Note: the PDK is modified. The flow below ran on IHP SG13G2 with a modified .lib file, in which the cells' delays, pin capacitances and power were randomly rescaled. The results are therefore not those of the original IHP SG13G2. The other PDK files (.lef, .gds, wire RC) are unchanged.

### src/rtl/ctrl_sched_pkg.sv
// Shared types and constants for the socket launch scheduler.
package ctrl_sched_pkg;

  typedef enum logic [2:0] {
    S_IDLE    = 3'd0,
    S_W_ISSUE = 3'd1,
    S_W_WAIT  = 3'd2,
    S_GAP     = 3'd3,
    S_R_ISSUE = 3'd4,
    S_R_WAIT  = 3'd5,
    S_FIN     = 3'd6
  } sched_state_e;

  localparam int unsigned STATUS_DONE_BIT    = 0;
  localparam logic [63:0] DEF_SOCKET_STRIDE  = 64'h0000_0000_0001_0000;
  localparam logic [63:0] DEF_CTRL_REG_OFS   = 64'h0;
  localparam logic [63:0] DEF_STATUS_REG_OFS = 64'h10;

  // Launch parameters captured on an accepted start.
  typedef struct packed {
    logic [63:0] base;
    logic [31:0] word;
  } launch_cfg_t;

  // Socket index width; at least one bit even for a single socket.
  function automatic int unsigned idx_width(input int unsigned n);
    return (n > 1) ? $clog2(n) : 1;
  endfunction

endpackage

### src/rtl/socket_launch_sched_if.sv
// Single-beat control-master start/done bus as seen by the scheduler.
interface socket_launch_sched_if;
  logic        sched_rstart;
  logic        sched_wstart;
  logic        sched_rdone;
  logic        sched_wdone;
  logic [31:0] sched_rdata;
  logic [31:0] sched_wdata;
  logic [63:0] sched_offset;
  logic        sched_running;

  modport master (
    output sched_rstart, sched_wstart, sched_wdata, sched_offset,
    input  sched_rdone, sched_wdone, sched_rdata, sched_running
  );

  modport slave (
    input  sched_rstart, sched_wstart, sched_wdata, sched_offset,
    output sched_rdone, sched_wdone, sched_rdata, sched_running
  );
endinterface

### src/rtl/socket_rr_pick.sv
// Finds the next set mask bit strictly above idx, optionally wrapping to the lowest.
module socket_rr_pick
  import ctrl_sched_pkg::*;
#(
  parameter  int unsigned NUM_SOCKETS = 4,
  localparam int unsigned IDX_W       = idx_width(NUM_SOCKETS)
) (
  input  logic [NUM_SOCKETS-1:0] i_mask,
  input  logic [IDX_W-1:0]       i_idx,
  input  logic                   i_wrap,
  output logic [IDX_W-1:0]       o_next_c,
  output logic                   o_found_c
);

  logic             w_hi_hit;
  logic             w_lo_hit;
  logic [IDX_W-1:0] w_hi;
  logic [IDX_W-1:0] w_lo;

  // Descending scan: the last hit written is the lowest qualifying bit.
  always_comb begin
    w_hi_hit = 1'b0;
    w_lo_hit = 1'b0;
    w_hi     = '0;
    w_lo     = '0;
    for (int i = NUM_SOCKETS - 1; i >= 0; i--) begin
      if (i_mask[i]) begin
        w_lo_hit = 1'b1;
        w_lo     = IDX_W'(i);
        if (IDX_W'(i) > i_idx) begin
          w_hi_hit = 1'b1;
          w_hi     = IDX_W'(i);
        end
      end
    end
  end

  assign o_next_c  = (i_wrap && !w_hi_hit) ? w_lo : w_hi;
  assign o_found_c = w_hi_hit | (i_wrap & w_lo_hit);

endmodule

### src/rtl/socket_launch_sched.sv
// Writes a start word to each enabled socket, then round-robin polls status until all are done.
module socket_launch_sched
  import ctrl_sched_pkg::*;
#(
  parameter int unsigned NUM_SOCKETS    = 4,
  parameter logic [63:0] SOCKET_STRIDE  = DEF_SOCKET_STRIDE,
  parameter logic [63:0] CTRL_REG_OFS   = DEF_CTRL_REG_OFS,
  parameter logic [63:0] STATUS_REG_OFS = DEF_STATUS_REG_OFS,
  parameter int unsigned POLL_GAP       = 16,
  parameter int unsigned MAX_POLLS      = 4096
) (
  input  logic                   clk,
  input  logic                   resetn,
  input  logic                   launch_start,
  input  logic [NUM_SOCKETS-1:0] launch_mask,
  input  logic [63:0]            launch_base,
  input  logic [31:0]            launch_word,
  output logic                   launch_busy,
  output logic                   launch_done,
  output logic                   launch_err,
  output logic [NUM_SOCKETS-1:0] done_mask,
  socket_launch_sched_if.master  bus
);

  localparam int unsigned IDX_W  = idx_width(NUM_SOCKETS);
  localparam int unsigned GAP_W  = $clog2(POLL_GAP + 1);
  localparam int unsigned POLL_W = $clog2(MAX_POLLS + 1);

  sched_state_e           r_state, w_state_nxt;
  logic [NUM_SOCKETS-1:0] r_mask, w_mask_nxt;
  launch_cfg_t            r_cfg, w_cfg_nxt;
  logic [IDX_W-1:0]       r_idx, w_idx_nxt;
  logic [NUM_SOCKETS-1:0] r_done_mask, w_done_mask_nxt;
  logic                   r_err, w_err_nxt;
  logic [POLL_W-1:0]      r_poll_cnt, w_poll_nxt;
  logic [GAP_W-1:0]       r_gap_cnt, w_gap_nxt;
  logic                   r_busy, w_busy_nxt;
  logic                   r_done, w_done_nxt;
  logic                   r_rstart, w_rstart_nxt;
  logic                   r_wstart, w_wstart_nxt;
  logic [63:0]            r_offset, w_offset_nxt;
  logic                   r_rdone_q, r_wdone_q;

  logic                   w_redge, w_wedge, w_can_read, w_can_write;
  logic [63:0]            w_ctrl_addr, w_stat_addr;
  logic [NUM_SOCKETS-1:0] w_done_mask_upd, w_pending_upd;
  logic [NUM_SOCKETS-1:0] w_pp_mask;
  logic [IDX_W-1:0]       w_pp_idx, w_pp_next, w_wr_next;
  logic                   w_wr_found, w_unused_pp_found, w_unused_rdata;

  assign w_redge     = bus.sched_rdone & ~r_rdone_q;
  assign w_wedge     = bus.sched_wdone & ~r_wdone_q;
  assign w_can_read  = ~bus.sched_running & ~bus.sched_rdone;
  assign w_can_write = ~bus.sched_running & ~bus.sched_wdone;
  assign w_ctrl_addr = r_cfg.base + 64'(r_idx) * SOCKET_STRIDE + CTRL_REG_OFS;
  assign w_stat_addr = r_cfg.base + 64'(r_idx) * SOCKET_STRIDE + STATUS_REG_OFS;
  assign w_done_mask_upd = r_done_mask |
    (bus.sched_rdata[STATUS_DONE_BIT] ? (NUM_SOCKETS'(1) << r_idx) : '0);
  assign w_pending_upd  = r_mask & ~w_done_mask_upd;
  assign w_unused_rdata = ^bus.sched_rdata;

  // Poll walker input: lowest set bit when starting a walk, else next pending after idx.
  always_comb begin
    w_pp_mask = w_pending_upd;
    w_pp_idx  = r_idx;
    if (r_state == S_IDLE) begin
      w_pp_mask = launch_mask;
      w_pp_idx  = IDX_W'(NUM_SOCKETS - 1);
    end else if (r_state == S_W_WAIT) begin
      w_pp_mask = r_mask & ~r_done_mask;
      w_pp_idx  = IDX_W'(NUM_SOCKETS - 1);
    end
  end

  socket_rr_pick #(.NUM_SOCKETS(NUM_SOCKETS)) u_wr_pick (
    .i_mask    (r_mask),
    .i_idx     (r_idx),
    .i_wrap    (1'b0),
    .o_next_c  (w_wr_next),
    .o_found_c (w_wr_found)
  );

  socket_rr_pick #(.NUM_SOCKETS(NUM_SOCKETS)) u_poll_pick (
    .i_mask    (w_pp_mask),
    .i_idx     (w_pp_idx),
    .i_wrap    (1'b1),
    .o_next_c  (w_pp_next),
    .o_found_c (w_unused_pp_found)
  );

  // Next-state and next-output logic.
  always_comb begin
    w_state_nxt     = r_state;
    w_mask_nxt      = r_mask;
    w_cfg_nxt       = r_cfg;
    w_idx_nxt       = r_idx;
    w_done_mask_nxt = r_done_mask;
    w_err_nxt       = r_err;
    w_poll_nxt      = r_poll_cnt;
    w_gap_nxt       = r_gap_cnt;
    w_busy_nxt      = 1'b1;
    w_done_nxt      = 1'b0;
    w_rstart_nxt    = 1'b0;
    w_wstart_nxt    = 1'b0;
    w_offset_nxt    = r_offset;
    unique case (r_state)
      S_IDLE: begin
        // Busy still covers the done-pulse cycle, so a start there is dropped.
        w_busy_nxt = 1'b0;
        if (launch_start && !r_busy) begin
          w_busy_nxt      = 1'b1;
          w_mask_nxt      = launch_mask;
          w_cfg_nxt.base  = launch_base;
          w_cfg_nxt.word  = launch_word;
          w_done_mask_nxt = '0;
          w_err_nxt       = 1'b0;
          w_poll_nxt      = '0;
          if (launch_mask == '0) begin
            w_state_nxt = S_FIN;
          end else begin
            w_idx_nxt   = w_pp_next;
            w_state_nxt = S_W_ISSUE;
          end
        end
      end
      S_W_ISSUE: begin
        if (w_can_write) begin
          w_wstart_nxt = 1'b1;
          w_offset_nxt = w_ctrl_addr;
          w_state_nxt  = S_W_WAIT;
        end
      end
      S_W_WAIT: begin
        if (w_wedge) begin
          if (w_wr_found) begin
            w_idx_nxt   = w_wr_next;
            w_state_nxt = S_W_ISSUE;
          end else begin
            w_idx_nxt   = w_pp_next;
            w_gap_nxt   = '0;
            w_state_nxt = S_GAP;
          end
        end
      end
      S_GAP: begin
        if (r_gap_cnt == GAP_W'(POLL_GAP - 1)) begin
          w_state_nxt = S_R_ISSUE;
        end else begin
          w_gap_nxt = r_gap_cnt + GAP_W'(1);
        end
      end
      S_R_ISSUE: begin
        if (w_can_read) begin
          w_rstart_nxt = 1'b1;
          w_offset_nxt = w_stat_addr;
          w_poll_nxt   = r_poll_cnt + POLL_W'(1);
          w_state_nxt  = S_R_WAIT;
        end
      end
      S_R_WAIT: begin
        if (w_redge) begin
          w_done_mask_nxt = w_done_mask_upd;
          if (w_pending_upd == '0) begin
            w_state_nxt = S_FIN;
          end else if (r_poll_cnt == POLL_W'(MAX_POLLS)) begin
            w_err_nxt   = 1'b1;
            w_state_nxt = S_FIN;
          end else begin
            w_idx_nxt   = w_pp_next;
            w_gap_nxt   = '0;
            w_state_nxt = S_GAP;
          end
        end
      end
      S_FIN: begin
        w_done_nxt  = 1'b1;
        w_state_nxt = S_IDLE;
      end
      default: w_state_nxt = S_IDLE;
    endcase
  end

  // State and registered outputs.
  always_ff @(posedge clk or negedge resetn) begin
    if (!resetn) begin
      r_state     <= S_IDLE;
      r_mask      <= '0;
      r_cfg       <= '0;
      r_idx       <= '0;
      r_done_mask <= '0;
      r_err       <= 1'b0;
      r_poll_cnt  <= '0;
      r_gap_cnt   <= '0;
      r_busy      <= 1'b0;
      r_done      <= 1'b0;
      r_rstart    <= 1'b0;
      r_wstart    <= 1'b0;
      r_offset    <= '0;
      r_rdone_q   <= 1'b0;
      r_wdone_q   <= 1'b0;
    end else begin
      r_state     <= w_state_nxt;
      r_mask      <= w_mask_nxt;
      r_cfg       <= w_cfg_nxt;
      r_idx       <= w_idx_nxt;
      r_done_mask <= w_done_mask_nxt;
      r_err       <= w_err_nxt;
      r_poll_cnt  <= w_poll_nxt;
      r_gap_cnt   <= w_gap_nxt;
      r_busy      <= w_busy_nxt;
      r_done      <= w_done_nxt;
      r_rstart    <= w_rstart_nxt;
      r_wstart    <= w_wstart_nxt;
      r_offset    <= w_offset_nxt;
      r_rdone_q   <= bus.sched_rdone;
      r_wdone_q   <= bus.sched_wdone;
    end
  end

  assign launch_busy      = r_busy;
  assign launch_done      = r_done;
  assign launch_err       = r_err;
  assign done_mask        = r_done_mask;
  assign bus.sched_rstart = r_rstart;
  assign bus.sched_wstart = r_wstart;
  assign bus.sched_wdata  = r_cfg.word;
  assign bus.sched_offset = r_offset;

endmodule

### src/flat_wrapper.sv
// flat-port wrapper written by rule: the top's interface ports become plain ports
module socket_launch_sched_flat import ctrl_sched_pkg::*;
#(
  parameter int unsigned NUM_SOCKETS    = 4,
  parameter logic [63:0] SOCKET_STRIDE  = DEF_SOCKET_STRIDE,
  parameter logic [63:0] CTRL_REG_OFS   = DEF_CTRL_REG_OFS,
  parameter logic [63:0] STATUS_REG_OFS = DEF_STATUS_REG_OFS,
  parameter int unsigned POLL_GAP       = 16,
  parameter int unsigned MAX_POLLS      = 4096
)
  (clk, resetn, launch_start, launch_mask, launch_base, launch_word, launch_busy, launch_done, launch_err, done_mask, bus_sched_rstart, bus_sched_wstart, bus_sched_wdata, bus_sched_offset, bus_sched_rdone, bus_sched_wdone, bus_sched_rdata, bus_sched_running);
  socket_launch_sched_if bus_i ();
  input  logic clk;
  input  logic resetn;
  input  logic launch_start;
  input  logic [NUM_SOCKETS-1:0] launch_mask;
  input  logic [63:0] launch_base;
  input  logic [31:0] launch_word;
  output logic launch_busy;
  output logic launch_done;
  output logic launch_err;
  output logic [NUM_SOCKETS-1:0] done_mask;
  output wire logic [$bits(bus_i.sched_rstart)-1:0] bus_sched_rstart;
  output wire logic [$bits(bus_i.sched_wstart)-1:0] bus_sched_wstart;
  output wire logic [$bits(bus_i.sched_wdata)-1:0] bus_sched_wdata;
  output wire logic [$bits(bus_i.sched_offset)-1:0] bus_sched_offset;
  input wire logic [$bits(bus_i.sched_rdone)-1:0] bus_sched_rdone;
  input wire logic [$bits(bus_i.sched_wdone)-1:0] bus_sched_wdone;
  input wire logic [$bits(bus_i.sched_rdata)-1:0] bus_sched_rdata;
  input wire logic [$bits(bus_i.sched_running)-1:0] bus_sched_running;
  assign bus_sched_rstart = bus_i.sched_rstart;
  assign bus_sched_wstart = bus_i.sched_wstart;
  assign bus_sched_wdata = bus_i.sched_wdata;
  assign bus_sched_offset = bus_i.sched_offset;
  assign bus_i.sched_rdone = bus_sched_rdone;
  assign bus_i.sched_wdone = bus_sched_wdone;
  assign bus_i.sched_rdata = bus_sched_rdata;
  assign bus_i.sched_running = bus_sched_running;
  socket_launch_sched #(.NUM_SOCKETS(NUM_SOCKETS), .SOCKET_STRIDE(SOCKET_STRIDE), .CTRL_REG_OFS(CTRL_REG_OFS), .STATUS_REG_OFS(STATUS_REG_OFS), .POLL_GAP(POLL_GAP), .MAX_POLLS(MAX_POLLS)) u_core (.clk(clk), .resetn(resetn), .launch_start(launch_start), .launch_mask(launch_mask), .launch_base(launch_base), .launch_word(launch_word), .launch_busy(launch_busy), .launch_done(launch_done), .launch_err(launch_err), .done_mask(done_mask), .bus(bus_i));
endmodule
### config.mk
export PLATFORM = ihp-sg13g2
export DESIGN_NAME = socket_launch_sched_flat
export DESIGN_NICKNAME = d
export VERILOG_FILES = /design/src/rtl/ctrl_sched_pkg.sv /design/src/rtl/socket_launch_sched_if.sv /design/src/rtl/socket_rr_pick.sv /design/src/rtl/socket_launch_sched.sv /design/src/flat_wrapper.sv
export SDC_FILE = /design/constraint.sdc
export NUM_CORES = 1
export LEC_CHECK = 0
export BUFFER_PORTS_ARGS = -buffer_cell sg13g2_buf_2
export CAP_MARGIN = 20
export CELL_PAD_IN_SITES_DETAIL_PLACEMENT = 0
export CELL_PAD_IN_SITES_GLOBAL_PLACEMENT = 1
export CORE_ASPECT_RATIO = 0.9
export CORE_MARGIN = 20
export CORE_UTILIZATION = 35
export CTS_CLUSTER_DIAMETER = 40
export CTS_CLUSTER_SIZE = 6
export DETAILED_ROUTE_END_ITERATION = 16
export LIB_FILES = /design/modified/sg13g2_stdcell_typ_1p20V_25C.lib
export PLACE_DENSITY_LB_ADDON = 0.1
export SETUP_SLACK_MARGIN = 0.15
export SLEW_MARGIN = 10
export SYNTH_ARGS = -nofsm -noshare
export SYNTH_HDL_FRONTEND = slang
export SYNTH_SLANG_ARGS = --single-unit
### constraint.sdc
create_clock -name clk -period 2.2 [get_ports clk]
set_clock_uncertainty 0.15 [all_clocks]
set_input_delay 0.22 -clock clk [delete_from_list [all_inputs] [get_ports clk]]
set_output_delay 0.22 -clock clk [all_outputs]
set_load 0.02 [all_outputs]
### ihp-sg13g2_excerpts/config.mk
# Excerpt of ihp-sg13g2/config.mk
# A value set with ?= is a default, which the design's own settings replace.
export DONT_USE_CELLS += \
sg13g2_lgcp_1 \
sg13g2_sighold \
sg13g2_slgcp_1 \
sg13g2_dfrbp_2
export IO_PLACER_V ?= Metal2
export IO_PLACER_H ?= Metal3
export MIN_ROUTING_LAYER    ?= Metal2
export MAX_ROUTING_LAYER    ?= Metal5
### ihp-sg13g2_excerpts/tech.lef
# Excerpt of ihp-sg13g2/lef/sg13g2_tech.lef
LAYER Metal2
  TYPE ROUTING ;
  DIRECTION VERTICAL ;
  PITCH 0.48 ;
  WIDTH 0.20 ;
END Metal2
LAYER Metal3
  TYPE ROUTING ;
  DIRECTION HORIZONTAL ;
  PITCH 0.42 ;
  WIDTH 0.20 ;
END Metal3
LAYER Metal4
  TYPE ROUTING ;
  DIRECTION VERTICAL ;
  PITCH 0.48 ;
  WIDTH 0.20 ;
END Metal4
LAYER Metal5
  TYPE ROUTING ;
  DIRECTION HORIZONTAL ;
  PITCH 0.42 ;
  WIDTH 0.20 ;
END Metal5
# Excerpt of ihp-sg13g2/lef/sg13g2_stdcell.lef
SITE CoreSite
  CLASS CORE ;
  SIZE 0.48 BY 3.78 ;
END CoreSite
### ihp-sg13g2_excerpts/setRC.tcl
# Excerpt of ihp-sg13g2/setRC.tcl
# kohm/um and pF/um, for estimates until the routed wires are extracted.
set_layer_rc -layer Metal2 -resistance 2.53519E-03 -capacitance 1.69121E-04
set_layer_rc -layer Metal3 -resistance 1.54329E-03 -capacitance 1.82832E-04
set_layer_rc -layer Metal4 -resistance 6.31424E-04 -capacitance 1.66454E-04
set_layer_rc -layer Metal5 -resistance 6.84051E-04 -capacitance 8.57431E-05
set_wire_rc -signal -resistance 2.07259E-03 -capacitance 1.73072E-04
set_wire_rc -clock -resistance 2.48603E-03 -capacitance 1.44812E-04
### ihp-sg13g2_excerpts/modified/cells.lib
/* modified .lib: these are not the original PDK's values */
/* An excerpt, not the whole library; the values are the modified ones that the flow read. It holds,
   for a selection of cell families, the type with the most instances after synthesis (run 1). It
   also covers part of the worst setup path after synthesis (run 1). Delay tables are given for some
   arcs of that path, cut to the rows and columns near its slews and loads. Where several tables fit
   an arc's edges, the slowest sets its delay; tables that set no delay on this path are left out.
   Further tables are examples, with their first few index points only. Everything else is left out.
   */
/* /design/modified/sg13g2_stdcell_typ_1p20V_25C.lib (modified) */
library (sg13g2_stdcell_typ_1p20V_25C) {
  delay_model : table_lookup;
  capacitive_load_unit (1,pf);
  leakage_power_unit : "1pW";
  time_unit : "1ns";
  voltage_unit : "1V";
  nom_voltage : 1.2;
  power_lut_template (POWER_7x7ds1) {
    variable_1 : input_transition_time;
    variable_2 : total_output_net_capacitance;
  }
  lu_table_template (TIMING_DELAY_7x7ds1) {
    variable_1 : input_net_transition;
    variable_2 : total_output_net_capacitance;
  }
  power_lut_template (passive_POWER_7x1ds1) {
    variable_1 : input_transition_time;
  }
  cell (sg13g2_a21oi_1) {
    area : 9.072;
    cell_leakage_power : 128.214;
    pin (Y) {
      direction : "output";
      function : "!((A1*A2)+B1)";
    }
    pin (A1) {
      direction : "input";
      capacitance : 0.00265225;
      rise_capacitance : 0.00262761;
      fall_capacitance : 0.00267689;
    }
    pin (A2) {
      direction : "input";
      capacitance : 0.00268355;
      rise_capacitance : 0.00272432;
      fall_capacitance : 0.00264278;
    }
    pin (B1) {
      direction : "input";
      capacitance : 0.0025329;
      rise_capacitance : 0.00259494;
      fall_capacitance : 0.00247086;
    }
  }
  cell (sg13g2_a22oi_1) {
    area : 10.8486;
    pin (Y) {
      direction : "output";
      function : "!((A1*A2)+(B1*B2))";
      timing () {
        related_pin : "A2";
        timing_sense : negative_unate;
        timing_type : combinational;
        when : "(A1 * B1)";
        cell_fall (TIMING_DELAY_7x7ds1) {
          index_1 ("0.0186, 0.0966");
          index_2 ("0.001, 0.0234, 0.039");
          values ( \
            "0.0391897, 0.116115, 0.16812", \
            "0.0636426, 0.146354, 0.198685" \
          );
        }
      }
    }
    pin (A1) {
      direction : "input";
      capacitance : 0.00273118;
      rise_capacitance : 0.0027109;
      fall_capacitance : 0.00275145;
    }
    pin (A2) {
      direction : "input";
      capacitance : 0.00272421;
      rise_capacitance : 0.00276941;
      fall_capacitance : 0.00267901;
    }
    pin (B1) {
      direction : "input";
      capacitance : 0.00267333;
      rise_capacitance : 0.00279404;
      fall_capacitance : 0.00255262;
    }
    pin (B2) {
      direction : "input";
      capacitance : 0.00265354;
      rise_capacitance : 0.00270934;
      fall_capacitance : 0.00259776;
    }
  }
  cell (sg13g2_and2_1) {
    area : 9.072;
    cell_leakage_power : 122.473;
    pin (X) {
      direction : "output";
      function : "(A*B)";
      timing () {
        related_pin : "A";
        timing_sense : positive_unate;
        timing_type : combinational;
        cell_rise (TIMING_DELAY_7x7ds1) {
          index_1 ("0.0186, 0.0966");
          index_2 ("0.001, 0.0234, 0.039");
          values ( \
            "0.0503861, 0.102662, 0.135877", \
            "0.0748503, 0.127866, 0.161023" \
          );
        }
      }
    }
    pin (A) {
      direction : "input";
      capacitance : 0.00251713;
      rise_capacitance : 0.00251893;
      fall_capacitance : 0.00251533;
    }
    pin (B) {
      direction : "input";
      capacitance : 0.00251076;
      rise_capacitance : 0.0025636;
      fall_capacitance : 0.00245791;
    }
  }
  cell (sg13g2_buf_1) {
    area : 7.2576;
    cell_leakage_power : 159.96;
    pin (X) {
      direction : "output";
      function : "A";
    }
    pin (A) {
      direction : "input";
      capacitance : 0.00194652;
      rise_capacitance : 0.00197175;
      fall_capacitance : 0.00192128;
    }
  }
  cell (sg13g2_buf_8) {
    area : 23.5872;
    pin (X) {
      direction : "output";
      function : "A";
      timing () {
        related_pin : "A";
        timing_sense : positive_unate;
        timing_type : combinational;
        cell_rise (TIMING_DELAY_7x7ds1) {
          index_1 ("0.0186, 0.0966");
          index_2 ("0.001, 0.1872");
          values ( \
            "0.0564291, 0.129998", \
            "0.0946153, 0.169372" \
          );
        }
      }
    }
    pin (A) {
      direction : "input";
      capacitance : 0.00736657;
      rise_capacitance : 0.00748961;
      fall_capacitance : 0.00724354;
    }
  }
  cell (sg13g2_dfrbpq_1) {
    area : 48.9888;
    cell_leakage_power : 500.306;
    pin (Q) {
      direction : "output";
      function : "IQ";
      timing () {
        related_pin : "CLK";
        timing_sense : non_unate;
        timing_type : rising_edge;
        cell_rise (TIMING_DELAY_7x7ds1) {
          index_1 ("0.0186, 0.0966");
          index_2 ("0.001, 0.0234");
          values ( \
            "0.159438, 0.225987", \
            "0.197761, 0.264896" \
          );
        }
      }
    }
    pin (CLK) {
      direction : "input";
      capacitance : 0.00246502;
      rise_capacitance : 0.00264272;
      fall_capacitance : 0.00225769;
      internal_power () {
        rise_power (passive_POWER_7x1ds1) {
          index_1 ("0.0186, 0.0966, 0.174");
          values ( \
            "0.0226459, 0.021854, 0.0219081" \
          );
        }
      }
    }
    pin (D) {
      direction : "input";
      capacitance : 0.00126346;
      rise_capacitance : 0.00125448;
      fall_capacitance : 0.00127245;
    }
    pin (RESET_B) {
      direction : "input";
      capacitance : 0.00452713;
      rise_capacitance : 0.00453597;
      fall_capacitance : 0.00451976;
    }
    ff (IQ,IQN) {
      clear : "RESET_B'";
      clocked_on : "CLK";
      next_state : "D";
    }
  }
  cell (sg13g2_inv_1) {
    area : 5.4432;
    cell_leakage_power : 51.0326;
    pin (Y) {
      direction : "output";
      function : "!(A)";
      timing () {
        related_pin : "A";
        timing_sense : negative_unate;
        timing_type : combinational;
        cell_rise (TIMING_DELAY_7x7ds1) {
          index_1 ("0.0186, 0.0966, 0.174");
          index_2 ("0.001, 0.0234");
          values ( \
            "0.0226212, 0.0933866", \
            "0.0438167, 0.140117", \
            "0.0544052, 0.177133" \
          );
        }
      }
    }
    pin (A) {
      direction : "input";
      capacitance : 0.00229396;
      rise_capacitance : 0.00233536;
      fall_capacitance : 0.00225257;
    }
  }
  cell (sg13g2_mux2_1) {
    area : 18.144;
    cell_leakage_power : 270.973;
    pin (X) {
      direction : "output";
      function : "(!S*A0)+(S*A1)";
      internal_power () {
        related_pin : "S";
        rise_power (POWER_7x7ds1) {
          index_1 ("0.0186, 0.0966");
          index_2 ("0.001, 0.0234");
          values ( \
            "0.0178812, 0.018631", \
            "0.0177013, 0.0184131" \
          );
        }
      }
    }
    pin (A0) {
      direction : "input";
      capacitance : 0.00275274;
      rise_capacitance : 0.00279478;
      fall_capacitance : 0.0027107;
    }
    pin (A1) {
      direction : "input";
      capacitance : 0.00285576;
      rise_capacitance : 0.00289763;
      fall_capacitance : 0.0028139;
    }
    pin (S) {
      direction : "input";
      capacitance : 0.00499981;
      rise_capacitance : 0.00504562;
      fall_capacitance : 0.00495399;
    }
  }
  cell (sg13g2_mux2_2) {
    area : 19.9584;
    pin (X) {
      direction : "output";
      function : "(!S*A0)+(S*A1)";
      timing () {
        related_pin : "S";
        timing_sense : negative_unate;
        timing_type : combinational;
        when : "(A0 * !A1)";
        cell_fall (TIMING_DELAY_7x7ds1) {
          index_1 ("0.174, 0.3294, 0.6408");
          index_2 ("0.001, 0.0468");
          values ( \
            "0.167407, 0.228755", \
            "0.191307, 0.252622", \
            "0.226192, 0.287391" \
          );
        }
      }
    }
    pin (A0) {
      direction : "input";
      capacitance : 0.00274436;
      rise_capacitance : 0.00278343;
      fall_capacitance : 0.00270527;
    }
    pin (A1) {
      direction : "input";
      capacitance : 0.00284652;
      rise_capacitance : 0.00288573;
      fall_capacitance : 0.0028073;
    }
    pin (S) {
      direction : "input";
      capacitance : 0.00499176;
      rise_capacitance : 0.00503771;
      fall_capacitance : 0.00494579;
    }
  }
  cell (sg13g2_nand2_1) {
    area : 7.2576;
    cell_leakage_power : 77.1833;
    pin (Y) {
      direction : "output";
      function : "!(A*B)";
      timing () {
        related_pin : "A";
        timing_sense : negative_unate;
        timing_type : combinational;
        cell_rise (TIMING_DELAY_7x7ds1) {
          index_1 ("0.0186, 0.0966, 0.174");
          index_2 ("0.001, 0.0234, 0.039");
          values ( \
            "0.0172657, 0.0660138, 0.098873", \
            "0.0332163, 0.0984299, 0.132461", \
            "0.0411763, 0.124114, 0.16221" \
          );
        }
      }
    }
    pin (A) {
      direction : "input";
      capacitance : 0.0024819;
      rise_capacitance : 0.00251777;
      fall_capacitance : 0.00244603;
    }
    pin (B) {
      direction : "input";
      capacitance : 0.00256118;
      rise_capacitance : 0.00266259;
      fall_capacitance : 0.00245977;
    }
  }
  cell (sg13g2_nor2_1) {
    area : 7.2576;
    cell_leakage_power : 120.239;
    pin (Y) {
      direction : "output";
      function : "!(A+B)";
    }
    pin (A) {
      direction : "input";
      capacitance : 0.00322312;
      rise_capacitance : 0.00319291;
      fall_capacitance : 0.00325333;
    }
    pin (B) {
      direction : "input";
      capacitance : 0.0030942;
      rise_capacitance : 0.00317234;
      fall_capacitance : 0.00301606;
    }
  }
  cell (sg13g2_nor4_1) {
    area : 10.8864;
    pin (Y) {
      direction : "output";
      function : "!(A+B+C+D)";
      timing () {
        related_pin : "A";
        timing_sense : negative_unate;
        timing_type : combinational;
        cell_rise (TIMING_DELAY_7x7ds1) {
          index_1 ("0.0186, 0.0966");
          index_2 ("0.001, 0.0234");
          values ( \
            "0.0938547, 0.309908", \
            "0.11434, 0.331025" \
          );
        }
      }
    }
    pin (A) {
      direction : "input";
      capacitance : 0.00316595;
      rise_capacitance : 0.00312954;
      fall_capacitance : 0.00320236;
    }
    pin (B) {
      direction : "input";
      capacitance : 0.00318318;
      rise_capacitance : 0.0031735;
      fall_capacitance : 0.00319285;
    }
    pin (C) {
      direction : "input";
      capacitance : 0.00315067;
      rise_capacitance : 0.00316534;
      fall_capacitance : 0.00313599;
    }
    pin (D) {
      direction : "input";
      capacitance : 0.00300255;
      rise_capacitance : 0.00309993;
      fall_capacitance : 0.00290517;
    }
  }
  cell (sg13g2_o21ai_1) {
    area : 9.072;
    cell_leakage_power : 201.358;
    pin (Y) {
      direction : "output";
      function : "!((A1+A2)*B1)";
      timing () {
        related_pin : "A2";
        timing_sense : negative_unate;
        timing_type : combinational;
        cell_fall (TIMING_DELAY_7x7ds1) {
          index_1 ("0.0186, 0.0966, 0.174");
          index_2 ("0.001, 0.0234");
          values ( \
            "0.042075, 0.14303", \
            "0.0669452, 0.180553", \
            "0.0805403, 0.211488" \
          );
        }
      }
      internal_power () {
        related_pin : "B1";
        rise_power (POWER_7x7ds1) {
          index_1 ("0.0186, 0.0966");
          index_2 ("0.001, 0.0234");
          values ( \
            "0.00281361, 0.00366683", \
            "0.00255881, 0.0032747" \
          );
        }
      }
    }
    pin (A1) {
      direction : "input";
      capacitance : 0.00286582;
      rise_capacitance : 0.00294455;
      fall_capacitance : 0.00278708;
    }
    pin (A2) {
      direction : "input";
      capacitance : 0.00283951;
      rise_capacitance : 0.00299841;
      fall_capacitance : 0.00268061;
    }
    pin (B1) {
      direction : "input";
      capacitance : 0.00272819;
      rise_capacitance : 0.00280468;
      fall_capacitance : 0.00265169;
    }
  }
  cell (sg13g2_or2_1) {
    area : 9.072;
    cell_leakage_power : 165.449;
    pin (X) {
      direction : "output";
      function : "(A+B)";
    }
    pin (A) {
      direction : "input";
      capacitance : 0.00204906;
      rise_capacitance : 0.00204122;
      fall_capacitance : 0.0020569;
    }
    pin (B) {
      direction : "input";
      capacitance : 0.00190661;
      rise_capacitance : 0.00194964;
      fall_capacitance : 0.00186357;
    }
  }
  cell (sg13g2_or4_1) {
    area : 14.5152;
    pin (X) {
      direction : "output";
      function : "(A+B+C+D)";
      timing () {
        related_pin : "A";
        timing_sense : positive_unate;
        timing_type : combinational;
        cell_fall (TIMING_DELAY_7x7ds1) {
          index_1 ("0.0186, 0.0966");
          index_2 ("0.001, 0.0234");
          values ( \
            "0.136017, 0.199503", \
            "0.155132, 0.218603" \
          );
        }
      }
    }
    pin (A) {
      direction : "input";
      capacitance : 0.00214792;
      rise_capacitance : 0.00215885;
      fall_capacitance : 0.00213698;
    }
    pin (B) {
      direction : "input";
      capacitance : 0.00207263;
      rise_capacitance : 0.00210177;
      fall_capacitance : 0.00204351;
    }
    pin (C) {
      direction : "input";
      capacitance : 0.00204544;
      rise_capacitance : 0.00208776;
      fall_capacitance : 0.00200314;
    }
    pin (D) {
      direction : "input";
      capacitance : 0.0019773;
      rise_capacitance : 0.00206385;
      fall_capacitance : 0.00189075;
    }
  }
  cell (sg13g2_xnor2_1) {
    area : 14.5152;
    cell_leakage_power : 186.976;
    pin (Y) {
      direction : "output";
      function : "!(A^B)";
      timing () {
        related_pin : "A";
        timing_sense : non_unate;
        timing_type : combinational;
        cell_rise (TIMING_DELAY_7x7ds1) {
          index_1 ("0.0186, 0.0966, 0.174");
          index_2 ("0.001, 0.0234");
          values ( \
            "0.041341, 0.141675", \
            "0.0622727, 0.166123", \
            "0.0752759, 0.187239" \
          );
        }
      }
    }
    pin (A) {
      direction : "input";
      capacitance : 0.00562179;
      rise_capacitance : 0.00565498;
      fall_capacitance : 0.0055886;
    }
    pin (B) {
      direction : "input";
      capacitance : 0.00508831;
      rise_capacitance : 0.00510961;
      fall_capacitance : 0.00506701;
    }
  }
}
# results with the modified .lib
# --- After elaboration in Yosys (flattened, before gate mapping) ---
# Index checks and enable logic that the tools add are counted.
word_totals:
  regBits: 198
  latch_bits: 0
  ramBits: 0
  romBits: 0
  in_bits: 138
  output_inout_bits: 105
  word_cells: 160
  mem_count: 0
op_classes:
  addsub: 4
  multipliers: 0
  n_div: 0
  order_cmp: 6
  n_eq_ne: 20
  shift: 1
  n_mux: 81
  bitwise_logic: 14
  reduce_logical: 18
ops:
  columns: ["cell", "n"]
  rows:
  - ["$mux W64", 2]
  - ["$pmux W64 S2", 1]
  - ["$add A64 B18 Y64", 1]
  - ["$add A64 B5 Y64 const B", 1]
  - ["$mux W2", 27]
  - ["$mux W5", 6]
  - ["$mux W3", 9]
  - ["$mux W13", 2]
  - ["$pmux W13 S2", 1]
  - ["$mux W1", 23]
  - ["$mux W4", 5]
  - ["$pmux W3 S6", 1]
  - ["$pmux W5 S3", 1]
  - ["$reduce_and A7 Y1", 2]
  - ["$add A13 B1 Y13 const B", 1]
  - ["$eq A13 B13 Y1 const B", 1]
  - ["$ne A2 B1 Y1 const B", 6]
  - ["$ne A2 B2 Y1 const B", 6]
  - ["$eq A3 B3 Y1 const B", 3]
  - ["$reduce_and A3 Y1", 3]
  - ["$and A4 B4 Y4", 2]
  - ["$gt A2 B2 Y1 const A", 4]
  - ["$logic_not A4 Y1", 2]
  - ["$not A4 Y4", 2]
  - ["20 further kinds", 32]

# --- Longest topological paths before layout ---
# Gate-level depths: netlist (run 1).
depth:
  word_depth: 17
  mapped_depth: 12
  depth_no_buf: 8

# --- By module ---
# Synthesis (run 1) repeated with hierarchy kept, for this count alone.
unflattened:
  hier_cells: 1175
  hier_area_um2: 20115.9
modules_own_cells:
  columns: ["module", "n_inst", "cells_per_inst", "area_per_inst_um2", "seq_area_each_um2"]
  rows:
  - ["socket_launch_sched", 1, 1135, 19716.8, 9699.8]
  - ["socket_rr_pick", 2, 20, 199.5, 0.0]

# --- Worst setup path after synthesis (run 1) ---
# Ideal clock, no wire load.
synth_timing:
  path_type: "register -> register"
  startpoint: "reg u_core.r_cfg[49] in the netlist's numbering"
  endpoint: "reg u_core.r_offset[56] (netlist: u_core.bus.sched_offset[56])"
  setup_time_ns: 0.129
  arrival_time_ns: 1.383
  required_ns: 1.921
  slack_ns: 0.538
  stages_incl_launch_ff: 13
  path_buffers: 4
  path_cell_list: "dfrbpq_1 -> buf_8 -> a22oi_1 -> buf_4 -> or3_1 -> buf_2 -> nor4_1 -> mux2_2 -> or4_1 -> buf_2 -> a21o_1 -> a22oi_1 -> o21ai_1"
synth_between:
  elab_chain_len: 4
synth_lines:
  columns: ["element", "line", "text"]
  rows:
  - ["start, declared", "socket_launch_sched.sv:31", "launch_cfg_t r_cfg, w_cfg_nxt;"]
  - ["start signal, assigned", "socket_launch_sched.sv:204", "r_cfg <= w_cfg_nxt;"]
  - ["$add A64 B18 Y64 *", "socket_launch_sched.sv:55, socket_launch_sched.sv:56", null]
  - ["$add A64 B5 Y64", "socket_launch_sched.sv:56", "assign w_stat_addr = r_cfg.base + 64'(r_idx) * SOCKET_STRIDE + STATUS_REG_OFS;"]
  - ["$mux W64", "socket_launch_sched.sv:153", "if (w_can_read) begin"]
  - ["$pmux W64 S2 *", "socket_launch_sched.sv:106", "unique case (r_state)"]
  - ["end signal, assigned", "socket_launch_sched.sv:214", "r_offset <= w_offset_nxt;"]
  - ["end, declared", "socket_launch_sched.sv:41", "logic [63:0] r_offset, w_offset_nxt;"]
# Mark *: on every way between the ends. The rest lies on a longest branch, timed or not. The select of a mux whose other input is x is not followed.
# A chain may end at the register's enable or synchronous reset.

# --- Final worst setup path (run 1) ---
layout_timing:
  startpoint: "reg u_core.r_cfg[72] in the netlist's numbering"
  endpoint: "reg u_core.r_offset[56] (netlist: u_core.bus.sched_offset[56])"
# Same word-level chain as after synthesis.

# --- Use of the excerpt's cells after synthesis (run 1) ---
synth_cell_usage:
  columns: ["cell_type", "n", "area_um2"]
  rows:
  - ["dfrbpq_1", 198, 9699.8]
  - ["nand2_1", 131, 950.7]
  - ["o21ai_1", 108, 979.8]
  - ["mux2_1", 100, 1814.4]
  - ["buf_1", 86, 624.2]
  - ["nor2_1", 63, 457.2]
  - ["xnor2_1", 48, 696.7]
  - ["inv_1", 35, 190.5]
  - ["a21oi_1", 32, 290.3]
  - ["nor4_1", 22, 239.5]
  - ["and2_1", 18, 163.3]
  - ["a22oi_1", 11, 119.3]
  - ["or2_1", 7, 63.5]
  - ["buf_8", 5, 117.9]
  - ["or4_1", 5, 72.6]
  - ["mux2_2", 1, 20.0]
  - ["other types (18)", 241, 2727.0]
  - ["total", 1111, 19226.8]

# --- Slew, load and delay along the worst setup path after synthesis (run 1) ---
# Ideal clock, no wire load.
synth_path_start:
  path_type: "register -> register"
  launch_clk_at_ns: 0.0000
synth_arcs:
  columns: ["cell_type", "pins", "edge_in_out", "in_slew_ns", "load_pF", "cell_delay_ns"]
  rows:
  - ["dfrbpq_1", "CLK -> Q", "rise -> rise", 0.0000, 0.0075, 0.1695]
  - ["buf_8", "A -> X", "rise -> rise", 0.0429, 0.0196, 0.0757]
  - ["a22oi_1", "A2 -> Y", "rise -> fall", 0.0247, 0.0030, 0.0482]
  - ["buf_4", "A -> X", "fall -> fall", 0.0401, 0.0260, 0.0910]
  - ["or3_1", "A -> X", "fall -> fall", 0.0355, 0.0022, 0.1043]
  - ["buf_2", "A -> X", "fall -> fall", 0.0240, 0.0172, 0.0862]
  - ["nor4_1", "A -> Y", "fall -> rise", 0.0397, 0.0102, 0.1887]
  - ["mux2_2", "S -> X", "rise -> fall", 0.1910, 0.0109, 0.1833]
  - ["or4_1", "A -> X", "fall -> fall", 0.0378, 0.0022, 0.1442]
  - ["buf_2", "A -> X", "fall -> fall", 0.0290, 0.0188, 0.0907]
  - ["a21o_1", "A1 -> X", "fall -> fall", 0.0422, 0.0027, 0.0857]
  - ["a22oi_1", "A2 -> Y", "fall -> rise", 0.0221, 0.0030, 0.0603]
  - ["o21ai_1", "A2 -> Y", "rise -> fall", 0.0548, 0.0013, 0.0549]
synth_path_end:
  arrival_time_ns: 1.3828
  required_ns: 1.9212
  slack_ns: 0.5385

# results with the modified .lib
==> results of run 1 <==
-- flip-flops by register name (all words and copies together), names as in the netlist, 2 cells and up --
register                 flops
u_core.r_idx                 2
u_core.r_mask                4
u_core.r_cfg                64
u_core.done_mask             4
u_core.r_poll_cnt           13
u_core.bus.sched_wdata      32
u_core.r_state               3
u_core.r_gap_cnt             5
u_core.bus.sched_offset     64
-- power breakdown --
| group | switching, uW | internal, uW | total, uW |
|---|---|---|---|
| sequential | 846 | 14600 | 15400 |
| clock | 1030 | 3240 | 4280 |
| combinational | 2260 | 3160 | 5420 |
-- final cells by class --
class	count	area (um^2)	area share [%]
Clock inverter	6	32.7	0.135
Multi-Input combinational cell	747	8190	33.9
Timing Repair Buffer	437	4530	18.7
Inverter	35	191	0.789
Sequential cell	198	9700	40.2
Clock buffer	49	1500	6.23
-- metal layers --
layer / track usage, % / routed length [um] / up-vias
Metal1: - / - / 4639
Metal2: 17.8 / 22800 / 3915
Metal3: 12.9 / 20100 / 45
Metal4: 0 / 208 / 0
Metal5: 0 / 0 / -
-- cell usage in the layout (no fill, tap or decap), types with 22 or more instances in the layout --
cell / synthesis / final
a21oi_1: 32 / 32
buf_1: 86 / 114
buf_2: 33 / 217
buf_8: 5 / 33
dfrbpq_1: 198 / 197
dlygate4sd3_1: 0 / 106
inv_1: 35 / 41
mux2_1: 100 / 100
nand2_1: 131 / 131
nand3_1: 37 / 37
nand4_1: 36 / 36
nor2_1: 63 / 63
nor4_1: 22 / 22
o21ai_1: 108 / 108
xnor2_1: 48 / 48
xor2_1: 33 / 33
-- tightest hold or removal path, cell delays in order (launching register included) --
cell	delay, ns
dfrbpq_1	0.18
inv_1	0.03
a21oi_1	0.02
-- worst paths after layout --
path | startpoint | to | slack (ns)
setup / recovery | u_core.r_cfg[72] | u_core.bus.sched_offset[56] | 0.35
max in group asynchronous | resetn | u_core.bus.sched_offset[7] | 0.81
hold / removal | u_core.r_gap_cnt[4] | u_core.r_gap_cnt[4] | 0.12
min in group asynchronous | resetn | u_core.bus.sched_wdata[5] | 0.35
hold reg to reg | u_core.r_gap_cnt[4] | u_core.r_gap_cnt[4] | 0.12
setup reg to reg | u_core.r_cfg[72] | u_core.bus.sched_offset[56] | 0.35
-- timing repair --
item                                    in CTS  in global routing
endpoints found under the setup margin       0                 11
endpoints found under the hold margin      113                  0
setup buffers                                0                 14
resized for setup                            0                  1
hold buffers                               106                  0
-- stage by stage --
step | instances | total power [uW] | util, % | setup slack, ns | hold slack [ns]
after floorplan | 1111 | 19400 | - | 0.538 | 0.0953
after global placement | 1297 | 20800 | 38.4 | 0.198 | 0.107
after detailed placement | 1297 | 20800 | 38.4 | 0.188 | 0.110
after CTS | 1458 | 25300 | 44.4 | 0.188 | 0.120
after global routing | 1472 | 26000 | 44.6 | 0.148 | 0.131
final | 1472 | 25100 | 44.6 | 0.347 | 0.118
-- kinds of logic after synthesis --
family / count (synthesis)
xor gates and xnor gates: 81
buffers and inverters: 166
AOI/OAI and AO/OA: 162
DFF: 198
muxes: 101
and+or+nand+nor: 403
==> results.py, run 1 <==
metrics = {
    "yosys": {
        "synth_comb_area_leader": "simple AND/OR/NAND/NOR gates",
        "ys_types": 34,
        "synth_xor_area_share_pct": 6.12,
        "synth-main-ff-cell": "dfrbpq_1",
        "synth.area.mux_share_pct": 9.54,
        "syn_area_per_cell_um2": 17.3,
        "synthSimpleGateAreaFrac_pct": 19.0,
        "yosys_warnings": 1,
        "syn_inst": 1111,
        "yosys-top-cells-area": "dfrbpq_1, mux2_1, o21ai_1, nand2_1, xnor2_1",
        "yosysTopAreaCellShare_pct": 50.4,
        "synth_compound_area_share_pct": 8.00,
        "synth-seq-cells": 198,
        "syn-num-nets": 1249,
        "seq_area_frac_synth_pct": 50.4,
        "yosysTopAreaCell": "dfrbpq_1",
        "yosysMostFrequentCell": "dfrbpq_1",
        "syn_area_mm2": 0.0192,
        "synth_common_cells": "dfrbpq_1, nand2_1, o21ai_1",
    },
    "die": {
        "coreArea_mm2": 0.0541,
        "start_util_pct": 35.5,
        "die_area_mm2": 0.0753,
        "rows": 58,
        "pin_count": 243,
        "die_y_um": 262,
        "taps": 0,
        "die_x_um": 287,
    },
    "sta": {
        "hold_violations": 0,
        "slew_headroom_pct": 86.9,
        "finalMaxSlewViolations": 0,
        "drv_fanout": 1,
        "fmax_ghz": 0.540,
        "setup_viol": 0,
        "worst_slew_pin_slew_ns": 0.330,
        "rsz0062_at_grt": "no",
        "min_period_over_period_pct": 84.2,
        "period_needed_ns": 1.85,
        "tns_ns": 0,
    },
    "outcome": {
        "status": "complete, but fails checks",
        "violations": "max-fanout violations",
    },
    "clocking": {
        "cts_tree": "done",
        "cts_buffer_depth": 3,
        "cts_made_buffers": 49,
        "htreeDepth": 5,
        "clock-sinks": 198,
        "clk-insertion-delay-late_ns": 0.36,
        "clk_pin_slew_worst_paths_ns": 0.03,
        "clockRootBuffer": "buf_8",
    },
    "pwr": {
        "ir_drop_mv": 14.4,
        "p_per_area_mw_per_mm2": 1040,
        "leakagePower_uw": 3.15,
    },
    "setup_path": {
        "max_stage_delay_ns": 0.24,
        "worst-r2r-cell-count": 9,
        "path_buf_inv": 1,
        "cp.depth": 9,
        "cp_top_family": "simple AND/OR/NAND/NOR gates",
        "slowest_stage": "dfrbpq_1",
        "startpoint_type": "register",
        "path_class": "reg2reg",
        "crit_chain": "nand4_1 > buf_2 > or3_1 > nor4_1 > mux2_2 > or4_1 > a21o_1 > a22oi_1 > o21ai_1",
        "worstPathMaxFanout": 7,
        "critPathArrivalTime_ns": 1.93,
        "cp_data_required_time_ns": 2.27,
        "cp-end-kind": "register",
    },
    "placed_design": {
        "finalWeightedCongestion": 0.505,
        "port_buffers": 211,
        "place_area_mm2": 0.0208,
        "hpwl_mm": 33.7,
    },
    "detailed_routing": {
        "remaining_drc_errors": 0,
        "drt_first_pass_iters": 4,
        "wl_per_cell_um": 29.3,
        "drtAntennaViolNets": 0,
        "drt-initial-drc-count": 264,
        "vias": 8599,
        "vias_per_cell": 5.84,
        "wl_mm": 43.2,
    },
    "grt": {
        "grt_use_total_pct": 7.56,
        "overflow": 0,
        "grt_pass1_wl_mm": 66.0,
        "grt_antenna_before_repair": 0,
        "grt_pass1_vias": 9493,
        "grt_max_degree": 17,
    },
    "hold_path": {
        "min_path_cells": 2,
        "hold_path_class": "reg2reg",
    },
    "run": {
        "max_cap_violations": 0,
    },
    "cells_and_area": {
        "syn_to_final_growth_pct": 25.6,
        "diodes": 0,
        "fillers": 3262,
        "stdcell_area_mm2": 0.0241,
        "drive_gt1_share_pct": 19.0,
        "nets": 1606,
    },
}
No activity file was read; power rests on OpenSTA's default activity.
==> run 2, diff against run 1 <==
--- a/config.mk
+++ b/config.mk
@@ -5,6 +5,7 @@
 export SDC_FILE = /design/constraint.sdc
 export NUM_CORES = 1
 export LEC_CHECK = 0
+export ABC_AREA = 1
 export BUFFER_PORTS_ARGS = -buffer_cell sg13g2_buf_2
 export CAP_MARGIN = 20
 export CELL_PAD_IN_SITES_DETAIL_PLACEMENT = 0
==> constraint.sdc (replaced) <==
create_clock -name clk -period 1.65 [get_ports clk]
set_clock_uncertainty 0.15 [all_clocks]
set_input_delay 0.165 -clock clk [delete_from_list [all_inputs] [get_ports clk]]
set_output_delay 0.165 -clock clk [all_outputs]
set_load 0.02 [all_outputs]
# results with the modified .lib
==> results.py, run 2 <==
metrics = {
    "grt": {
        "grt_use_metal2_pct": 22.2,
        "grt_pass1_wl_mm": 73.0,
        "grt_pass1_vias": 10862,
        "overflow": 0,
        "grt_use_total_pct": 8.55,
        "use_metal4_pct": 0.379,
        "grt_max_degree": 17,
        "busiest_layer": "Metal2",
        "grt_antenna_before_repair": 0,
        "globalRoutemetal3Util_pct": 12.7,
    },
    "detailed_routing": {
        "wl_mm": 48.4,
        "drt-initial-drc-count": 380,
        "remaining_drc_errors": 0,
        "drtAntennaViolNets": 0,
        "wl_metal3_mm": 19.3,
        "wl_per_cell_um": 24.9,
        "metal2Wirelength_mm": 27.5,
        "vias": 10193,
        "vias_per_cell": 5.24,
        "drt_first_pass_iters": 5,
        "route.metal4.wl_mm": 1.50,
    },
    "clocking": {
        "htreeDepth": 5,
        "cts_buffer_depth": 3,
        "clock-sinks": 198,
        "clk_pin_slew_worst_paths_ns": 0.03,
        "clk-insertion-delay-late_ns": 0.36,
        "clockRootBuffer": "buf_8",
        "cts_made_buffers": 49,
        "cts_tree": "done",
    },
    "cells_and_area": {
        "mostFrequentLayoutCells": "buf_1, buf_2, dfrbpq_1",
        "layout_commonest_cell": "buf_1",
        "drive_gt1_share_pct": 26.3,
        "syn_to_final_growth_pct": 49.7,
        "diodes": 0,
        "utilization_pct": 53.2,
        "final_cells": 1945,
        "fillers": 2989,
        "nets": 2079,
    },
    "sta": {
        "drv_fanout": 1,
        "slew_headroom_pct": 90.7,
        "worst_slew_pin_slew_ns": 0.233,
        "setup_slack_ns": -1.02,
        "min_period_over_period_pct": 162,
        "hold_violations": 0,
        "period_needed_ns": 2.67,
        "tns_ns": -26.88,
        "rsz0062_at_grt": "yes",
        "fmax_ghz": 0.375,
        "finalMaxSlewViolations": 0,
        "setup_viol": 48,
    },
    "setup_path": {
        "worstPathMaxFanout": 3,
        "r2r-end": "u_core.bus.sched_offset[4]",
        "max_stage_delay_ns": 0.19,
        "r2r_slack_ns": -1.02,
        "cp_top_family": "buffers and inverters",
        "path_class": "reg2reg",
        "cp-end-kind": "register",
        "cp.depth": 32,
        "cp_data_required_time_ns": 1.74,
        "path_buf_inv": 28,
        "slowest_stage": "dfrbpq_1",
        "cpMostUsedCell": "buf_1",
        "worstReg2RegStart": "u_core.r_state[2]",
        "critPathArrivalTime_ns": 2.75,
        "worst-r2r-cell-count": 32,
        "startpoint_type": "register",
        "endpoint": "u_core.bus.sched_offset[4]",
        "startpoint": "u_core.r_state[2]",
    },
    "pwr": {
        "p_per_area_mw_per_mm2": 1320,
        "leakagePower_uw": 2.65,
        "ir_drop_mv": 27.4,
        "power_uw": 36700,
    },
    "yosys": {
        "synthSimpleGateAreaFrac_pct": 21.3,
        "yosysMostFrequentCell": "dfrbpq_1",
        "seq_area_frac_synth_pct": 52.3,
        "syn_area_per_cell_um2": 15.9,
        "synth_compound_area_share_pct": 7.86,
        "syn-num-nets": 1307,
        "synth_comb_area_leader": "simple AND/OR/NAND/NOR gates",
        "yosys_warnings": 1,
        "synth_xor_area_share_pct": 5.55,
        "yosysTopAreaCellShare_pct": 52.3,
        "synth-main-ff-cell": "dfrbpq_1",
        "synth-seq-cells": 198,
        "synth_common_cells": "dfrbpq_1, nor2_1, inv_1",
        "synth.area.mux_share_pct": 5.77,
        "ys_types": 31,
        "yosysTopAreaCell": "dfrbpq_1",
        "syn_inst": 1169,
        "yosys-top-cells-area": "dfrbpq_1, nor2_1, mux2_1, a21oi_1, xnor2_1",
        "syn_area_mm2": 0.0186,
    },
    "die": {
        "die_area_mm2": 0.0731,
        "rows": 57,
        "taps": 0,
        "start_util_pct": 35.5,
        "coreArea_mm2": 0.0522,
        "die_x_um": 283,
        "die_y_um": 258,
        "pin_count": 243,
    },
    "run": {
        "max_cap_violations": 0,
    },
    "outcome": {
        "status": "complete, but fails checks",
        "violations": "max-fanout violations, negative setup slack",
    },
    "placed_design": {
        "placed_cells": 1612,
        "finalWeightedCongestion": 0.508,
        "hpwl_mm": 35.4,
        "port_buffers": 211,
    },
    "hold_path": {
        "hold_path_class": "reg2reg",
        "hold_path.startpoint": "u_core.bus.sched_offset[61]",
    },
}
-- run 2: changes by cell type after synthesis, sizes merged, moves of 10 or more --
cell / before / now
and2: 18 / 8
buf: 131 / 80
a21oi: 32 / 115
xnor2: 48 / 61
nor3: 24 / 45
nor2: 64 / 165
nor4: 28 / 7
nand3: 37 / 55
xor2: 33 / 10
nand2: 132 / 119
o21ai: 108 / 30
inv: 35 / 131
mux2: 101 / 59
-- run 2: power by group --
part,internal [uW],switching [uW]
clock,4330,1400
combinational,6470,4530
sequential,19200,720
-- run 2: area by class of cell --
| type | count | area (um^2) | area share, % |
|---|---|---|---|
| Clock buffer | 49 | 1500 | 5.41 |
| Timing Repair Buffer | 801 | 7870 | 28.3 |
| Sequential cell | 198 | 9700 | 34.9 |
| Multi-Input combinational cell | 760 | 7890 | 28.4 |
| Inverter | 131 | 787 | 2.83 |
| Clock inverter | 6 | 32.7 | 0.118 |
-- run 2: routing by layer --
layer / share of wire, % / up-vias
Metal5: 0 / -
Metal4: 3.1 / 0
Metal3: 40 / 172
Metal2: 57 / 4540
Metal1: - / 5481
-- run 2: how the worst min path moves through the flow --
stage	slack [ns]	cells after the start	endpoint
floorplan	0.05	0	u_core.r_rdone_q
CTS	0.12	2	u_core.r_rdone_q
detailed placement	0.11	2	u_core.bus.sched_offset[61]
global route	0.11	2	u_core.r_rdone_q
finish	0.13	2	u_core.bus.sched_offset[61]
global placement	0.11	2	u_core.bus.sched_offset[61]
-- run 2: per-stage QoR --
| stage | setup WS [ns] | area (um^2) | hold slack (ns) |
|---|---|---|---|
| detailed placement | -0.655 | 22200 | 0.111 |
| finish | -1.02 | 27800 | 0.127 |
| CTS | -0.595 | 26700 | 0.116 |
| global placement | -0.606 | 22200 | 0.113 |
| floorplan | -0.530 | 18600 | 0.0479 |
| global route | -1.16 | 27800 | 0.111 |
-- run 2: cell families after synthesis --
logic type / after synthesis
compound gates: 155
xor+xnor: 71
buf+inv: 211
flops: 198
mux: 59
simple gates: 475
-- run 2: timing repair --
| item | in CTS | in global routing |
|---|---|---|
| hold buffers | 105 | 0 |
| cloned | 0 | 0 |
| endpoints found under the setup margin | 73 | 148 |
| hold endpoints to repair | 114 | 0 |
| gates resized for setup | 55 | 171 |
| setup buffers | 137 | 36 |
| pin swaps | 26 | 43 |
-- run 2: worst register-to-register path, delay by kind of cell, from the launching register on --
kind                   cells  stage delay [ns]
AND/OR/NAND/NOR            2             0.18
AO/OA/AOI/OAI              2             0.08
flip-flops                 1             0.19
buffers and inverters     28             1.95
==> run 3, diff against run 2 <==
--- a/config.mk
+++ b/config.mk
@@ -5,7 +5,6 @@
 export SDC_FILE = /design/constraint.sdc
 export NUM_CORES = 1
 export LEC_CHECK = 0
-export ABC_AREA = 1
 export BUFFER_PORTS_ARGS = -buffer_cell sg13g2_buf_2
 export CAP_MARGIN = 20
 export CELL_PAD_IN_SITES_DETAIL_PLACEMENT = 0
# results with the modified .lib
==> results.py, run 3 (synthesized netlist as in run 1, its figures left out) <==
metrics = {
    "outcome": {
        "status": "complete, but fails checks",
        "violations": "max-fanout violations, negative setup slack",
    },
    "setup_path": {
        "worst-r2r-cell-count": 11,
        "max_stage_delay_ns": 0.20,
        "worstReg2RegStart": "u_core.r_cfg[54]",
        "path_class": "reg2reg",
        "cp_data_required_time_ns": 1.73,
        "r2r-end": "u_core.bus.sched_offset[50]",
        "cp_top_family": "simple AND/OR/NAND/NOR gates",
        "cpMostUsedCell": "nand4_1",
        "cp-end-kind": "register",
        "critPathArrivalTime_ns": 1.74,
        "startpoint_type": "register",
        "slowest_stage": "dfrbpq_2",
        "worstPathMaxFanout": 4,
        "path_buf_inv": 3,
        "r2r_slack_ns": -0.02,
        "crit_chain": "nand4_1 > nor4_2 > buf_1 > buf_1 > nand4_1 > a21oi_1 > nand4_1 > buf_8 > o21ai_1 > xnor2_1 > o21ai_1",
    },
    "clocking": {
        "cts_made_buffers": 49,
        "cts_buffer_depth": 3,
        "clk_pin_slew_worst_paths_ns": 0.03,
        "clk-insertion-delay-late_ns": 0.36,
        "htreeDepth": 5,
        "clock-sinks": 198,
        "clockRootBuffer": "buf_8",
        "cts_tree": "done",
    },
    "cells_and_area": {
        "layout_commonest_cell": "buf_2",
        "syn_to_final_growth_pct": 34.9,
        "drive_gt1_share_pct": 25.2,
        "fillers": 3209,
        "nets": 1773,
        "regArea_mm2": 0.00973,
        "stdcell_area_mm2": 0.0259,
        "diodes": 0,
        "final_cells": 1639,
        "mostFrequentLayoutCells": "buf_2, buf_1, dfrbpq_1",
        "multi_input_area_mm2": 0.00852,
    },
    "detailed_routing": {
        "drt-initial-drc-count": 362,
        "wl_per_cell_um": 27.7,
        "vias_per_cell": 5.58,
        "wl_mm": 45.5,
        "remaining_drc_errors": 0,
        "vias": 9144,
        "drt_first_pass_iters": 4,
        "drtAntennaViolNets": 0,
    },
    "placed_design": {
        "port_buffers": 211,
        "place_area_mm2": 0.0218,
        "finalWeightedCongestion": 0.504,
        "hpwl_mm": 35.2,
        "placed_cells": 1420,
    },
    "sta": {
        "drv_fanout": 1,
        "min_period_over_period_pct": 101,
        "period_needed_ns": 1.67,
        "hold_violations": 0,
        "setup_slack_ns": -0.0168,
        "worst_slew_pin_slew_ns": 0.242,
        "finalMaxSlewViolations": 0,
        "rsz0062_at_grt": "yes",
        "setup_viol": 3,
        "fmax_ghz": 0.600,
        "slew_headroom_pct": 90.4,
    },
    "die": {
        "pin_count": 243,
        "die_x_um": 287,
        "coreArea_mm2": 0.0541,
        "die_area_mm2": 0.0753,
        "start_util_pct": 35.5,
        "taps": 0,
        "die_y_um": 262,
        "rows": 58,
    },
    "pwr": {
        "internal_power_uw": 28800,
        "comb_power_share_pct": 25.0,
        "p_per_area_mw_per_mm2": 1340,
        "swShare_pct": 16.8,
        "power.switching_uw": 5840,
        "leakagePower_uw": 2.98,
        "ir_drop_mv": 28.2,
        "p_seq_share_pct": 58.5,
        "clkPwrFrac_pct": 16.5,
    },
    "run": {
        "max_cap_violations": 0,
    },
    "grt": {
        "grt_pass1_wl_mm": 69.1,
        "overflow": 0,
        "grt_antenna_before_repair": 0,
        "grt_max_degree": 17,
        "grt_pass1_vias": 9923,
        "grt_use_total_pct": 7.91,
    },
    "hold_path": {
        "hold_path_class": "in2async",
    },
}
run 3: changes by cell type in the layout (fill, tap and decap cells not counted), moves of 34 or more:
cell | previous run | this run
o21ai_1 | 30 | 108
nor2_1 | 140 | 58
inv_1 | 116 | 40
mux2_1 | 59 | 100
nand2_1 | 91 | 125
buf_1 | 360 | 216
a21oi_1 | 98 | 18
run 3: worst max-delay path by stage:
stage / startpoint / to / slack [ns] / depth (start not counted)
3_5_place_dp: u_core.r_cfg[63] / u_core.bus.sched_offset[55] / -0.05 / 10
6_report: u_core.r_cfg[54] / u_core.bus.sched_offset[50] / -0.02 / 11
2_1_floorplan: u_core.r_cfg[49] / u_core.bus.sched_offset[56] / 0.11 / 12
5_1_grt: u_core.r_cfg[51] / u_core.bus.sched_offset[50] / -0.17 / 11
4_1_cts: u_core.r_cfg[54] / u_core.bus.sched_offset[57] / -0.002 / 10
3_3_place_gp: u_core.r_cfg[63] / u_core.bus.sched_offset[55] / -0.02 / 10
run 3: what timing repair did:
action,CTS,global route
pin swaps,54,54
setup buffers,35,24
hold buffers,105,0
endpoints found under the hold margin,109,0
gates resized for setup,68,42
endpoints found under the setup margin,56,102
run 3: layout make-up:
class	count	share of cell area, %
Clock buffer	49	5.80
Multi-Input combinational cell	747	32.9
Inverter	35	0.742
Sequential cell	198	37.5
Timing Repair Buffer	604	23.0
Clock inverter	6	0.126
run 3: power by group through the flow:
stage / Clock, uW / Sequential [uW] / Combinational, uW
after floorplan: 0 / 20500 / 5500
after global placement: 0 / 20300 / 8010
after detailed placement: 0 / 20400 / 7990
after CTS: 5820 / 20300 / 8520
after global routing: 6030 / 20500 / 9390
final: 5730 / 20300 / 8660
run 3: worst register-to-register path, delay by kind of cell (launching register included):
kind	cells	stage delay, ns
AND/OR/NAND/NOR	4	0.54
flip-flops	1	0.20
XOR/XNOR	1	0.07
AO/OA/AOI/OAI	3	0.27
buffers and inverters	3	0.30
run 3: layer usage:
layer | track usage [%] | wire length (um) | vias up
Metal1 | - | - | 4990
Metal2 | 18.8 | 24300 | 4081
Metal3 | 13.3 | 20800 | 69
Metal4 | 0.0683 | 409 | 4
Metal5 | 0 | 10 | -
run 3: stage by stage:
stage	hold WS, ns	total power, uW	setup TNS (ns)	setup WS (ns)	util, %
3_5_place_dp	0.108	28300	-0.136	-0.0521	40.2
2_1_floorplan	0.0479	25900	0	0.112	-
5_1_grt	0.0952	35900	-2.84	-0.174	47.9
6_report	0.0752	34700	-0.0295	-0.0168	47.9
3_3_place_gp	0.107	28300	-0.0623	-0.0186	40.2
4_1_cts	0.0964	34600	-0.00355	-0.00168	47.3
